[src/rtl/timing_sequencer.sv]
// timing_sequencer
//   Generates the one-hot T-state vector for the accumulator CPU control path.
//   It holds the vector while waiting for user input (enter) or for a memory
//   block transfer (STD/LDD), and it counts retired instructions. When
//   preemptive scheduling is enabled, it requests a context switch every
//   QUANTUM instructions.
//
//   Parameters
//     N_T        number of T-states (4..16)
//     QUANTUM_W  width of the retired-instruction counter
//     QUANTUM    instructions per time slice (1..2**QUANTUM_W)
//
//   Ports
//     clk, rst_n          clock; synchronous active-low reset
//     halt                HLT decoded, stops sequencing until reset
//     go_t0               current T is the last step of the instruction
//     in_req, enter       input request from decoder / user data present
//     tr_req, tr_dir      block transfer start, 0 = STD, 1 = LDD
//     tr_done             memory controller finished the transfer
//     sched_en, ctx_ack   scheduling enable / scheduler switched context
//     t, t_idx            one-hot T-state and its binary index
//     read                waiting for enter
//     tr_std, tr_ldd      one-cycle transfer start pulses
//     stall, halted       state != RUN / state == HALTED
//     instr_cnt           instructions retired in the current slice
//     ctx_req             context switch requested, held until ctx_ack
//
//   All outputs are registered.
//
//   state   | meaning
//   --------+--------------------------------------------------
//   RUN     | T-state advances or retires every cycle
//   WAIT_IN | T held, read = 1, waiting for enter
//   WAIT_TR | T held, waiting for tr_done from memory controller
//   CTX     | T held at T0, ctx_req = 1, waiting for ctx_ack
//   HALTED  | t = 0, left only through reset
module timing_sequencer #(
   parameter int N_T       = 10,
   parameter int QUANTUM_W = 4,
   parameter int QUANTUM   = 8
) (
   input  logic                   clk,
   input  logic                   rst_n,
   input  logic                   halt,
   input  logic                   go_t0,
   input  logic                   in_req,
   input  logic                   enter,
   input  logic                   tr_req,
   input  logic                   tr_dir,
   input  logic                   tr_done,
   input  logic                   sched_en,
   input  logic                   ctx_ack,
   output logic [N_T-1:0]         t,
   output logic [$clog2(N_T)-1:0] t_idx,
   output logic                   read,
   output logic                   tr_std,
   output logic                   tr_ldd,
   output logic                   stall,
   output logic                   halted,
   output logic [QUANTUM_W-1:0]   instr_cnt,
   output logic                   ctx_req
);

   localparam int                   TW      = $clog2(N_T);
   localparam logic [N_T-1:0]       T0      = N_T'(1);
   localparam logic [QUANTUM_W-1:0] CNT_MAX = QUANTUM_W'(QUANTUM - 1);

   typedef enum logic [2:0] {
      RUN,
      WAIT_IN,
      WAIT_TR,
      CTX,
      HALTED
   } state_t;

   // What happens to the T-vector on the coming edge.
   typedef enum logic [1:0] {
      ACT_HOLD,
      ACT_RETIRE,
      ACT_ADVANCE,
      ACT_CLEAR
   } act_t;

   state_t                 state_q, state_d;
   act_t                   act;
   logic                   retire_pend_q, retire_pend_d;
   logic [N_T-1:0]         t_q, t_d;
   logic [TW-1:0]          t_idx_q, t_idx_d;
   logic                   read_q, read_d;
   logic                   tr_std_q, tr_std_d;
   logic                   tr_ldd_q, tr_ldd_d;
   logic                   stall_q, stall_d;
   logic                   halted_q, halted_d;
   logic [QUANTUM_W-1:0]   instr_cnt_q, instr_cnt_d;
   logic                   ctx_req_q, ctx_req_d;

   logic                   retire_now;
   logic                   quantum_end;

   // The last T-state always retires. It is folded into the pending flag, so
   // a stall taken at T(N_T-1) still wraps back to T0 afterwards.
   assign retire_now  = go_t0 | t_q[N_T-1];
   assign quantum_end = (instr_cnt_q == CNT_MAX);

   always_ff @(posedge clk) begin
      if (!rst_n) begin
         state_q       <= RUN;
         retire_pend_q <= 1'b0;
         t_q           <= T0;
         t_idx_q       <= '0;
         read_q        <= 1'b0;
         tr_std_q      <= 1'b0;
         tr_ldd_q      <= 1'b0;
         stall_q       <= 1'b0;
         halted_q      <= 1'b0;
         instr_cnt_q   <= '0;
         ctx_req_q     <= 1'b0;
      end else begin
         state_q       <= state_d;
         retire_pend_q <= retire_pend_d;
         t_q           <= t_d;
         t_idx_q       <= t_idx_d;
         read_q        <= read_d;
         tr_std_q      <= tr_std_d;
         tr_ldd_q      <= tr_ldd_d;
         stall_q       <= stall_d;
         halted_q      <= halted_d;
         instr_cnt_q   <= instr_cnt_d;
         ctx_req_q     <= ctx_req_d;
      end
   end

   always_comb begin
      state_d       = state_q;
      act           = ACT_HOLD;
      retire_pend_d = retire_pend_q;
      unique case (state_q)
         RUN: begin
            if (halt) begin
               state_d = HALTED;
               act     = ACT_CLEAR;
            end else if (tr_req) begin
               state_d       = WAIT_TR;
               retire_pend_d = retire_now;
            end else if (in_req && !enter) begin
               state_d       = WAIT_IN;
               retire_pend_d = retire_now;
            end else if (retire_now) begin
               act = ACT_RETIRE;
            end else begin
               act = ACT_ADVANCE;
            end
         end
         WAIT_IN: begin
            if (enter) begin
               state_d = RUN;
               act     = retire_pend_q ? ACT_RETIRE : ACT_ADVANCE;
            end
         end
         WAIT_TR: begin
            if (tr_done) begin
               state_d = RUN;
               act     = retire_pend_q ? ACT_RETIRE : ACT_ADVANCE;
            end
         end
         CTX: begin
            if (ctx_ack) begin
               state_d = RUN;
            end
         end
         HALTED: begin
            state_d = HALTED;
         end
         default: begin
            state_d = RUN;
         end
      endcase
      // The retire that closes a time slice parks the sequencer at T0.
      if (act == ACT_RETIRE && quantum_end && sched_en) begin
         state_d = CTX;
      end
   end

   always_comb begin
      t_d         = t_q;
      instr_cnt_d = instr_cnt_q;
      unique case (act)
         ACT_CLEAR:   t_d = '0;
         ACT_RETIRE: begin
            t_d         = T0;
            instr_cnt_d = quantum_end ? '0 : instr_cnt_q + QUANTUM_W'(1);
         end
         ACT_ADVANCE: t_d = t_q << 1;
         default:     t_d = t_q;
      endcase

      t_idx_d = '0;
      for (int i = 0; i < N_T; i++) begin
         if (t_d[i]) begin
            t_idx_d = TW'(i);
         end
      end

      read_d    = (state_d == WAIT_IN);
      stall_d   = (state_d != RUN);
      halted_d  = (state_d == HALTED);
      ctx_req_d = (state_d == CTX);
      // The start pulses fire only on the RUN -> WAIT_TR transition, so they
      // cover exactly the first WAIT_TR cycle.
      tr_std_d  = (state_q == RUN) && (state_d == WAIT_TR) && !tr_dir;
      tr_ldd_d  = (state_q == RUN) && (state_d == WAIT_TR) && tr_dir;
   end

   assign t         = t_q;
   assign t_idx     = t_idx_q;
   assign read      = read_q;
   assign tr_std    = tr_std_q;
   assign tr_ldd    = tr_ldd_q;
   assign stall     = stall_q;
   assign halted    = halted_q;
   assign instr_cnt = instr_cnt_q;
   assign ctx_req   = ctx_req_q;

endmodule

[config.mk]
export PLATFORM = ihp-sg13g2
export DESIGN_NAME = timing_sequencer
export DESIGN_NICKNAME = d
export VERILOG_FILES = /design/src/rtl/timing_sequencer.sv
export SDC_FILE = /design/constraint.sdc
export NUM_CORES = 1
export LEC_CHECK = 0
export BUFFER_PORTS_ARGS = -buffer_cell sg13g2_buf_2
export CAP_MARGIN = 30
export CORE_AREA = 20 20 108 111
export CTS_CLUSTER_SIZE = 5
export DETAILED_ROUTE_END_ITERATION = 16
export DIE_AREA = 0 0 128 131
export PLACE_DENSITY = 0.61
export RECOVER_POWER = 50
export REMOVE_ABC_BUFFERS = 1
export SLEW_MARGIN = 30
export SYNTH_ARGS = -nofsm -noshare
export SYNTH_HDL_FRONTEND = slang
export SYNTH_SLANG_ARGS = --single-unit
[constraint.sdc]
create_clock -name clk -period 1.85 [get_ports clk]
set_input_delay 0.2775 -clock clk [delete_from_list [all_inputs] [get_ports clk]]
set_output_delay 0.2775 -clock clk [all_outputs]
set_load 0.01 [all_outputs]
# ---- Word-level counts from Yosys, hierarchy flattened
# Index checks and enable logic that the tools add are counted.
dict set report op_classes {
  addsub 1
  eq_ne 12
  muxes 29
  bitwise 3
  reduce_logical 14
}
# cell n
set op_table {}
lappend op_table {{4-bit two-way mux} 9}
lappend op_table {{10-bit one-hot mux with 3 select lines} 1}
lappend op_table {{3-bit two-way mux} 7}
lappend op_table {{3-bit one-hot mux with 5 select lines} 1}
lappend op_table {{2-bit two-way mux} 7}
lappend op_table {{3-bit by 2-bit equality test with 1-bit output, second input constant} 4}
lappend op_table {{3-bit by 1-bit equality test with 1-bit output, second input constant} 2}
lappend op_table {{3-bit equality test, second input constant} 2}
lappend op_table {{1-bit logical AND} 6}
lappend op_table {{2-bit one-hot mux with 3 select lines} 1}
lappend op_table {{3-bit nonzero test} 2}
lappend op_table {{4-bit by 1-bit adder with 4-bit output, second input constant} 1}
lappend op_table {{2-bit equality test, second input constant} 2}
lappend op_table {{4-bit by 3-bit equality test with 1-bit output, second input constant} 1}
lappend op_table {{3-bit zero test} 1}
lappend op_table {{1-bit two-way mux} 3}
lappend op_table {{3-bit AND reduction} 1}
lappend op_table {{3-bit OR reduction} 1}
lappend op_table {{2-bit by 1-bit equality test with 1-bit output, second input constant} 1}
lappend op_table {{1-bit zero test} 2}
lappend op_table {{1-bit NOT} 2}
lappend op_table {{2-bit nonzero test} 1}
lappend op_table {{1-bit OR} 1}
dict set report totals {
  register_bits 28
  input_bits 11
  output_inout_bits 24
  word_cells 72
}

# ---- Logic depth before layout (Yosys ltp)
# Gate-level depths: netlist of run 1.
dict set report depth {
  ltp_word 17
  ltp_mapped 8
  depth_no_buf 5
}

# ---- Worst setup path before layout of run 1
# No wires, ideal clock.
dict set report synth_timing {
  path_kind {register -> register}
  from {register state_q[2]}
  to {register t_idx_q[2] (netlist: t_idx[2])}
  arrival_ns 0.996
  required_time_ns 1.712
  slack_ns 0.716
  stages_incl_launch_ff 8
  n_path_buf 2
  synth_period_minus_slack_ns 1.134
  cell_sequence {dfrbpq_1 or4_1 nor4_2 a221oi_1 buf_4 buf_8 nand2b_1 a221oi_1}
}
dict set report synth_via {
  elab_chain_len 9
  word_cells_on_any_way 14
  classes_between {eq/ne (5); mux (7); reduce/logical (2)}
}
# element line
set synth_rtl {}
lappend synth_rtl {{from (decl)} 84} ;# state_t state_q, state_d;
lappend synth_rtl {{from (signal assigned)} 119} ;# state_q <= state_d;
lappend synth_rtl {{3-bit by 2-bit equality test with 1-bit output (tied with other cells)} 137} ;# unique case (state_q)
lappend synth_rtl {{2-bit one-hot mux with 3 select lines *} 137}
lappend synth_rtl {{2-bit equality test or 2-bit by 1-bit equality test with 1-bit output (tied branches)} 187} ;# unique case (act)
lappend synth_rtl {{10-bit one-hot mux with 3 select lines *} 187}
lappend synth_rtl {{4-bit two-way mux (5 in a row)} 199} ;# if (t_d[i]) begin
lappend synth_rtl {{to (signal assigned)} 122} ;# t_idx_q <= t_idx_d;
lappend synth_rtl {{to (decl)} 88} ;# logic [TW-1:0] t_idx_q, t_idx_d;
# Mark *: on every way between the ends. The rest lies on a longest branch, timed or not.
# A chain may end at the register's enable or synchronous reset.

# ---- Worst setup path after layout of run 1
# Same ends and word-level chain as after synthesis.

==> results of run 1 <==
worst paths after layout:
path                              from                   endpoint  slack, ns  cells past startpoint
min                             tr_dir          tr_std$_SDFF_PN0_       0.20                      2
min reg2reg  instr_cnt[3]$_SDFFE_PN0P_  instr_cnt[3]$_SDFFE_PN0P_       0.28                      2
max reg2reg      state_q[2]$_SDFF_PN0_        t_idx[2]$_SDFF_PP0_       0.42                      6
max              state_q[2]$_SDFF_PN0_        t_idx[2]$_SDFF_PP0_       0.42                      6
cell usage after synthesis (2+ instances only):
| cell type | number |
|---|---|
| nand3_1 | 2 |
| nor4_2 | 2 |
| or3_1 | 2 |
| a221oi_1 | 4 |
| nand2b_1 | 7 |
| nand3b_1 | 4 |
| a21oi_1 | 19 |
| nand2_1 | 12 |
| or2_1 | 2 |
| buf_1 | 2 |
| nand4_1 | 3 |
| inv_1 | 15 |
| nor2b_1 | 4 |
| nor2_1 | 21 |
| nor3_1 | 5 |
| dfrbpq_1 | 27 |
| mux2_1 | 7 |
| buf_8 | 2 |
| o21ai_1 | 9 |
routing by layer:
metal / track usage / up-vias / wire, um
Metal1: - / 676 / -
Metal2: 0.103 / 504 / 2630
Metal3: 0.0611 / 7 / 2020
Metal4: 0 / 0 / 55
Metal5: 0 / - / 0
critical path: cells and delay by family (launching register included):
| family | cells | cell delay, ns |
|---|---|---|
| simple gates | 3 | 0.28 |
| compound gates | 2 | 0.48 |
| buf+inv | 1 | 0.23 |
| flops | 1 | 0.28 |
power groups by stage:
| stage | logic, W | clock network, W | registers (W) |
|---|---|---|---|
| floorplan | 0.0000727 | 0 | 0.000828 |
| global placement | 0.000112 | 0 | 0.000827 |
| detailed placement | 0.000114 | 0 | 0.000827 |
| CTS | 0.000114 | 0.000247 | 0.000814 |
| global route | 0.000124 | 0.000264 | 0.000815 |
| finish | 0.000111 | 0.000230 | 0.000815 |
per-stage QoR:
stage / util / total power [W] / instance area, um2
CTS: 0.412 / 0.00118 / 3140
global route: 0.406 / 0.00120 / 3100
global placement: 0.402 / 0.000939 / 3070
finish: 0.406 / 0.00116 / 3100
floorplan: - / 0.000901 / 2700
detailed placement: 0.402 / 0.000941 / 3070
final cells by class:
type,count,share of cell area
Tie cell,27,0.0632
Clock buffer,5,0.0234
Sequential cell,27,0.426
Multi-Input combinational cell,110,0.354
Timing Repair Buffer,42,0.105
Clock inverter,1,0.00175
Inverter,15,0.0263
logic make-up after synthesis:
logic type	after synthesis	share of synthesized area
muxes	7	0.0489
DFF	27	0.509
xor gates and xnor gates	1	0.00559
and+or+nand+nor	67	0.234
AOI/OAI and AO/OA	35	0.135
buffers and inverters	21	0.0643
other	1	0.00280
registers in the layout, indices dropped and copies added, names as in the netlist:
| register | count |
|---|---|
| instr_cnt | 4 |
| read | 1 |
| stall | 1 |
| state_q | 3 |
| t_idx | 4 |
| tr_ldd | 1 |
| ctx_req | 1 |
| tr_std | 1 |
| retire_pend_q | 1 |
| t | 10 |
==> flow_metrics.py, run 1 <==
metrics = {
    "run_status": {
        "status": "complete, no violations",
    },
    "timing": {
        "hold_viol": 0,
        "slew_headroom": 0.861,
        "timing.setup.tns_ns": 0,
        "worst_slack_ns": 0.424,
        "finalCritPeriodShare": 0.771,
        "drv_fanout": 0,
        "finalSetupViolCount": 0,
        "min_period_ns": 1.43,
        "finalClockSkew_ns": 0.00706,
        "holdWs_ns": 0.203,
        "fmax_mhz": 701,
        "worst_slew_pin_slew_ns": 0.348,
        "rsz0062_at_grt": "no",
        "maxSlewViolCount": 0,
    },
    "yosys": {
        "yosys_warnings": 1,
        "yosys_most_used_dff": "dfrbpq_1",
        "syn-instance-count": 159,
        "synth_top_area_frac": 0.509,
        "ys_ff_latch": 27,
        "synth_area_um2": 2600,
        "ys_seq_area_frac": 0.509,
        "avgSynthCellArea_um2": 16.3,
        "synthTopCellsByArea": "dfrbpq_1 51%, a21oi_1 6.6%, nor2_1 5.9%",
        "synth_cell_types": 29,
        "yosysTopAreaCell": "dfrbpq_1",
    },
    "power_and_ir_drop": {
        "leakage_nw": 287,
        "cellInternalPower_w": 0.000956,
        "pwr-share-comb": 0.096,
        "p_sw_frac": 0.172,
        "clock_power_share": 0.199,
        "ir_drop_uv": 1870,
        "p_seq_frac": 0.705,
        "p_sw_w": 0.000199,
        "power.density_nw_per_um2": 373,
    },
    "global_route": {
        "grt_max_degree": 9,
        "grt.overflow.total": 0,
        "grt_pass1_vias": 1207,
        "antenna_found_initial": 0,
        "grt_pass1_wl_mm": 7.39,
        "track_usage": 0.0400,
    },
    "route": {
        "drc": 0,
        "drtIter0Drc": 49,
        "ant_nets": 0,
        "firstDrtPassIters": 4,
        "via_count": 1187,
        "routed_wl_mm": 4.70,
        "avgRoutedWirePerCell_um": 20.7,
        "vias_per_cell": 5.23,
    },
    "setup_path": {
        "cp-start-kind": "flip-flop",
        "critical_path.max_fanout": 8,
        "cpMostUsedCell": "a221oi_1",
        "worst_ep_arrival_time_ns": 1.47,
        "end_kind": "flip-flop",
        "cpMaxStageDelayCell": "a221oi_1",
        "cp_slowest_stage_delay_ns": 0.31,
        "worstPathCellList": "or2_1, nor2_1, a221oi_1, buf_1, nand2_1, a221oi_1",
        "cp.required_ns": 1.90,
        "critical_path_class": "reg2reg",
    },
    "floorplanning": {
        "start_util": 0.340,
        "die_w_um": 128,
        "core_um2": 7640,
        "ioPinCount": 35,
        "std_cell_rows": 23,
        "die_area_um2": 16800,
        "taps": 0,
        "die_h_um": 131,
    },
    "clocking": {
        "cts_buffers": 5,
        "cts_tree": "built",
        "clockBufferDepth": 2,
        "cts_htree_levels": 2,
        "hold_buffers": 0,
        "cts_setup_buffers": 0,
        "clock_sinks": 27,
        "post_cts_resized": 0,
        "clk_pin_slew_worst_paths_ns": 0.05,
        "clk_latency_ns": 0.20,
        "cts_root_buffer": "buf_4",
    },
    "placed_design": {
        "place_congestion": 0.461,
        "dp_cells": 221,
        "port_buffers": 34,
        "dp_slack_ns": 0.364,
        "hpwl_mm": 3.69,
    },
    "finish": {
        "register_area_um2": 1320,
        "multiInputGateArea_um2": 1100,
        "fin_cells": 227,
        "area_growth_pct": 19.5,
        "nets": 239,
        "layout_common_cells": "31 x buf_1, 27 x dfrbpq_1, 27 x tiehi, 21 x nor2_1, 19 x a21oi_1",
        "fillers": 509,
        "drive_above_1_share": 0.0837,
        "diodes": 0,
        "final_common_cell": "buf_1",
    },
    "hold_path": {
        "min_path_type": "in2reg",
    },
    "flow_run": {
        "maxCapViolations": 0,
    },
}
Power figures use the tool's default switching activity.
==> run 2: changes to the inputs <==
--- a/config.mk
+++ b/config.mk
@@ -11,7 +11,7 @@
 export CTS_CLUSTER_SIZE = 5
 export DETAILED_ROUTE_END_ITERATION = 16
 export DIE_AREA = 0 0 128 131
-export PLACE_DENSITY = 0.61
+export PLACE_DENSITY = 0.63
 export RECOVER_POWER = 50
 export REMOVE_ABC_BUFFERS = 1
 export SLEW_MARGIN = 30
==> constraint.sdc (replaced) <==
create_clock -name clk -period 1.3 [get_ports clk]
set_input_delay 0.195 -clock clk [delete_from_list [all_inputs] [get_ports clk]]
set_output_delay 0.195 -clock clk [all_outputs]
set_load 0.01 [all_outputs]
==> run 2 against run 1 <==
- flip-flop and latch count stayed put
- count of clock-buffer cells in the layout stayed put
- first-iteration DRC count is 12% higher
- sequential share of layout area is 0.97 points lower
- sequential power is 42% higher
- non-clock buffer count is 8 higher
- clock skew is 0.0017 ns lower
- power is 43% higher
- highest routed layer unchanged
- hold slack worse by 0.078 ns
- critical path type unchanged
==> flow_metrics.py, run 2 (synthesis gave the netlist of run 1 again) <==
metrics = {
    "run_status": {
        "status": "complete, no violations",
    },
    "finish": {
        "area_growth_pct": 22.8,
        "diodes": 0,
        "nets": 247,
        "layout_common_cells": "37 x buf_1, 27 x tiehi, 24 x dfrbpq_1, 21 x nor2_1, 19 x a21oi_1",
        "fin_util": 0.417,
        "largest_reg_flops": 10,
        "register_area_um2": 1330,
        "final_common_cell": "buf_1",
        "fillers": 519,
        "drive_above_1_share": 0.106,
        "multiInputGateArea_um2": 1110,
    },
    "timing": {
        "worst_slew_pin_slew_ns": 0.201,
        "min_period_ns": 1.21,
        "fmax_mhz": 826,
        "maxSlewViolCount": 0,
        "worst_slack_ns": 0.0898,
        "hold_viol": 0,
        "finalCritPeriodShare": 0.931,
        "finalClockSkew_ns": 0.00539,
        "slew_headroom": 0.920,
        "finalSetupViolCount": 0,
        "drv_fanout": 0,
    },
    "floorplanning": {
        "taps": 0,
        "start_util": 0.340,
        "core_um2": 7640,
        "die_area_um2": 16800,
        "ioPinCount": 35,
        "die_h_um": 131,
        "die_w_um": 128,
        "std_cell_rows": 23,
    },
    "setup_path": {
        "critical_path.max_fanout": 8,
        "crit_path_end": "t_idx[1]$_SDFF_PP0_",
        "cp.required_ns": 1.36,
        "end_kind": "flip-flop",
        "r2r_start": "state_q[1]$_SDFF_PN0_",
        "rrSetupSlack_ns": 0.09,
        "r2r-end": "t_idx[1]$_SDFF_PP0_",
        "reg2reg_depth": 6,
        "startpoint": "state_q[1]$_SDFF_PN0_",
        "critical_path_class": "reg2reg",
        "worst_ep_arrival_time_ns": 1.27,
        "cp-start-kind": "flip-flop",
    },
    "global_route": {
        "grt.overflow.total": 0,
        "grt_pass1_vias": 1259,
        "track_usage": 0.0404,
        "antenna_found_initial": 0,
        "grt_max_degree": 9,
        "grt_pass1_wl_mm": 7.57,
    },
    "clocking": {
        "cts_buffers": 5,
        "clk_latency_ns": 0.20,
        "hold_buffers": 0,
        "cts_htree_levels": 2,
        "cts_root_buffer": "buf_4",
        "clk_pin_slew_worst_paths_ns": 0.05,
        "clock_sinks": 27,
        "clockBufferDepth": 2,
        "cts_tree": "built",
    },
    "flow_run": {
        "maxCapViolations": 0,
    },
    "route": {
        "avgRoutedWirePerCell_um": 20.0,
        "vias_per_cell": 5.14,
        "firstDrtPassIters": 4,
        "drtIter0Drc": 55,
        "drc": 0,
        "routed_wl_mm": 4.70,
        "via_count": 1208,
        "ant_nets": 0,
    },
    "power_and_ir_drop": {
        "ir_drop_uv": 3750,
        "leakage_nw": 282,
        "power.density_nw_per_um2": 518,
    },
    "hold_path": {
        "hp-start": "tr_dir",
        "min_path_type": "in2reg",
    },
    "placed_design": {
        "hpwl_mm": 3.78,
        "dp_slack_ns": 0.0195,
        "place_congestion": 0.461,
        "port_buffers": 34,
    },
}
## run 2: changes by cell type in the layout (fill, tap and decap cells not counted), sizes merged
cell / change
buf: +8
## run 2: layer usage
layer,GRT usage,vias up,wire (um),share of wire
Metal3,0.0616,7,1930,0.41
Metal5,0,-,0,0
Metal1,-,689,-,-
Metal4,0,0,40,0.0085
Metal2,0.104,512,2730,0.58
## run 2: repair_timing
action	CTS	global route
gates resized for setup	0	5
setup endpoints to repair	0	9
hold endpoints to repair	0	0
setup buffers	0	2
## run 2: metrics by stage
stage	cells	setup TNS (ns)	hold WS, ns	cell area, um2	power (W)
2_1_floorplan	179	-4.76	0.251	2700	0.00128
3_3_place_gp	227	0	0.270	3120	0.00135
4_1_cts	233	0	0.120	3200	0.00167
6_report	235	0	0.125	3190	0.00165
5_1_grt	235	-0.000767	0.112	3190	0.00172
3_5_place_dp	227	0	0.275	3120	0.00135
## run 2: how the worst min path moves through the flow
| stage | slack [ns] | endpoint | cells past startpoint |
|---|---|---|---|
| 4_1_cts | 0.12 | tr_std$_SDFF_PN0_ | 2 |
| 5_1_grt | 0.11 | tr_std$_SDFF_PN0_ | 2 |
| 3_3_place_gp | 0.27 | instr_cnt[3]$_SDFFE_PN0P_ | 2 |
| 3_5_place_dp | 0.27 | instr_cnt[3]$_SDFFE_PN0P_ | 2 |
| 2_1_floorplan | 0.25 | tr_std$_SDFF_PN0_ | 1 |
| 6_report | 0.12 | tr_std$_SDFF_PN0_ | 2 |
## run 2: cell type report
cell class | instances | area share
clock buffer | 5 | 0.0228
sequential | 27 | 0.417
clock inverter | 1 | 0.00171
tie | 27 | 0.0615
inverter | 15 | 0.0256
timing repair buffer | 50 | 0.125
multi-input combinational | 110 | 0.347
## run 2: critical path, cell delays in order, from the launching register on
cell      delay, ns
dfrbpq_2       0.22
nand3b_1       0.09
a21oi_2        0.07
a221oi_1       0.21
buf_4          0.18
mux2_1         0.17
a221oi_1       0.12
## run 2: report_power, final
part / total, W / switching [W] / internal [W]
Combinational: 0.000171 / 0.0000925 / 0.0000787
Sequential: 0.00116 / 0.0000121 / 0.00115
Clock: 0.000320 / 0.000175 / 0.000145
==> run 3: changes to the inputs <==
--- a/config.mk
+++ b/config.mk
@@ -7,11 +7,11 @@
 export LEC_CHECK = 0
 export BUFFER_PORTS_ARGS = -buffer_cell sg13g2_buf_2
 export CAP_MARGIN = 30
-export CORE_AREA = 20 20 108 111
+export CORE_AREA = 20 20 94 97
 export CTS_CLUSTER_SIZE = 5
 export DETAILED_ROUTE_END_ITERATION = 16
-export DIE_AREA = 0 0 128 131
-export PLACE_DENSITY = 0.63
+export DIE_AREA = 0 0 114 117
+export PLACE_DENSITY = 0.82
 export RECOVER_POWER = 50
 export REMOVE_ABC_BUFFERS = 1
 export SLEW_MARGIN = 30
==> run 3 against run 2 <==
- first-iteration DRC count is 29% higher
- maximum frequency shrank 0.43%
- non-clock buffer count shrank 1
- final area grew 0.51%
- power rose by 0.46%
- via count is 4.6% higher
- critical path type unchanged
- highest routed layer unchanged
==> flow_metrics.py, run 3 (synthesis gave the netlist of run 1 again) <==
metrics = {
    "clocking": {
        "cts_tree": "built",
        "clk_latency_ns": 0.19,
        "clock_sinks": 27,
        "clk_pin_slew_worst_paths_ns": 0.05,
        "cts_htree_levels": 2,
        "cts_buffers": 5,
        "cts_root_buffer": "buf_4",
        "clockBufferDepth": 2,
    },
    "setup_path": {
        "cpMostUsedCell": "a221oi_1",
        "r2r_start": "state_q[2]$_SDFF_PN0_",
        "startpoint": "state_q[2]$_SDFF_PN0_",
        "critical_path.max_fanout": 6,
        "cp_top_family": "simple AND/OR/NAND/NOR gates",
        "worst_ep_arrival_time_ns": 1.27,
        "worstPathCellList": "or4_1, nor4_2, a221oi_1, buf_8, buf_2, nand2b_1, a221oi_1",
        "critical_path_class": "reg2reg",
        "cp.required_ns": 1.35,
        "cp-start-kind": "flip-flop",
        "crit_buf_inv": 2,
        "cpMaxStageDelayCell": "or4_1",
        "rrSetupSlack_ns": 0.08,
        "cp_slowest_stage_delay_ns": 0.22,
        "end_kind": "flip-flop",
    },
    "timing": {
        "worst_slack_ns": 0.0846,
        "finalCritPeriodShare": 0.935,
        "finalSetupViolCount": 0,
        "slew_headroom": 0.924,
        "fmax_mhz": 823,
        "drv_fanout": 0,
        "worst_slew_pin_slew_ns": 0.190,
        "timing.setup.tns_ns": 0,
        "finalClockSkew_ns": 0.00543,
        "min_period_ns": 1.22,
        "hold_viol": 0,
        "maxSlewViolCount": 0,
    },
    "global_route": {
        "grt_pass1_vias": 1243,
        "grt.overflow.total": 0,
        "track_usage": 0.0523,
        "antenna_found_initial": 0,
        "grt_max_degree": 9,
        "grt_pass1_wl_mm": 7.72,
    },
    "run_status": {
        "status": "complete, no violations",
    },
    "floorplanning": {
        "ioPinCount": 35,
        "die_area_um2": 13300,
        "start_util": 0.492,
        "die_h_um": 117,
        "taps": 0,
        "die_w_um": 114,
        "std_cell_rows": 19,
        "core_um2": 5270,
    },
    "route": {
        "drc": 0,
        "drtIter0Drc": 71,
        "via_count": 1263,
        "dr_wl_metal3_mm": 1.88,
        "ant_nets": 0,
        "firstDrtPassIters": 4,
        "avgRoutedWirePerCell_um": 20.4,
        "routed_wl_mm": 4.77,
        "drt-metal2-wl_mm": 2.77,
        "vias_per_cell": 5.40,
        "wl_metal4_um": 122,
    },
    "placed_design": {
        "hpwl_mm": 3.83,
        "dpl_cell_area_um2": 3120,
        "dp_slack_ns": 0.00411,
        "place_congestion": 0.464,
        "port_buffers": 34,
    },
    "finish": {
        "final_common_cell": "buf_1",
        "nets": 246,
        "drive_above_1_share": 0.120,
        "diodes": 0,
        "design_area_um2": 3200,
        "fin_util": 0.607,
        "largest_reg_flops": 10,
        "area_growth_pct": 23.4,
        "layout_common_cells": "32 x buf_1, 27 x tiehi, 24 x dfrbpq_1, 21 x nor2_1, 19 x a21oi_1",
    },
    "power_and_ir_drop": {
        "ir_drop_uv": 4510,
        "total_power_w": 0.00166,
        "leakage_nw": 141,
        "power.density_nw_per_um2": 518,
    },
    "flow_run": {
        "maxCapViolations": 0,
    },
    "hold_path": {
        "hp-start": "tr_dir",
        "min_path_type": "in2reg",
    },
}
-- run 3: path summary, 6_finish.rpt --
| check | cells after the start | endpoint |
|---|---|---|
| max | 7 | t_idx[2]$_SDFF_PP0_ |
| min | 2 | tr_std$_SDFF_PN0_ |
| max reg2reg | 7 | t_idx[2]$_SDFF_PP0_ |
| min reg2reg | 2 | instr_cnt[3]$_SDFFE_PN0P_ |
-- run 3: through the flow --
step	hold slack (ns)	cells
after detailed placement	0.301	225
after global routing	0.126	234
after global placement	0.269	225
after floorplan	0.251	179
final	0.131	234
after CTS	0.128	231
-- run 3: timing repair --
action	4_1_cts	5_1_grt
setup buffers	0	3
gates resized for setup	1	4
pin swaps	1	2
hold buffers	0	0
endpoints found under the setup margin	1	5
-- run 3: power breakdown --
| group | switching (W) | internal [W] |
|---|---|---|
| combinational | 0.0000952 | 0.0000910 |
| clock | 0.000167 | 0.000145 |
| sequential | 0.0000127 | 0.00115 |
-- run 3: final cells by class --
cell class | count | area (um2)
fillers | 296 | 2070
flip-flops and latches | 27 | 1330
multi-input cells | 110 | 1100
repair buffers | 49 | 421
tie cells | 27 | 196
inverters | 15 | 81.6
clock buffers | 5 | 72.6
clock inverters | 1 | 5.44
-- run 3: metal layers --
metal,GRT usage,vias to the layer above,part of all wire
Metal2,0.145,542,0.58
Metal1,-,693,-
Metal5,0,-,0
Metal3,0.0719,28,0.39
Metal4,0,0,0.026
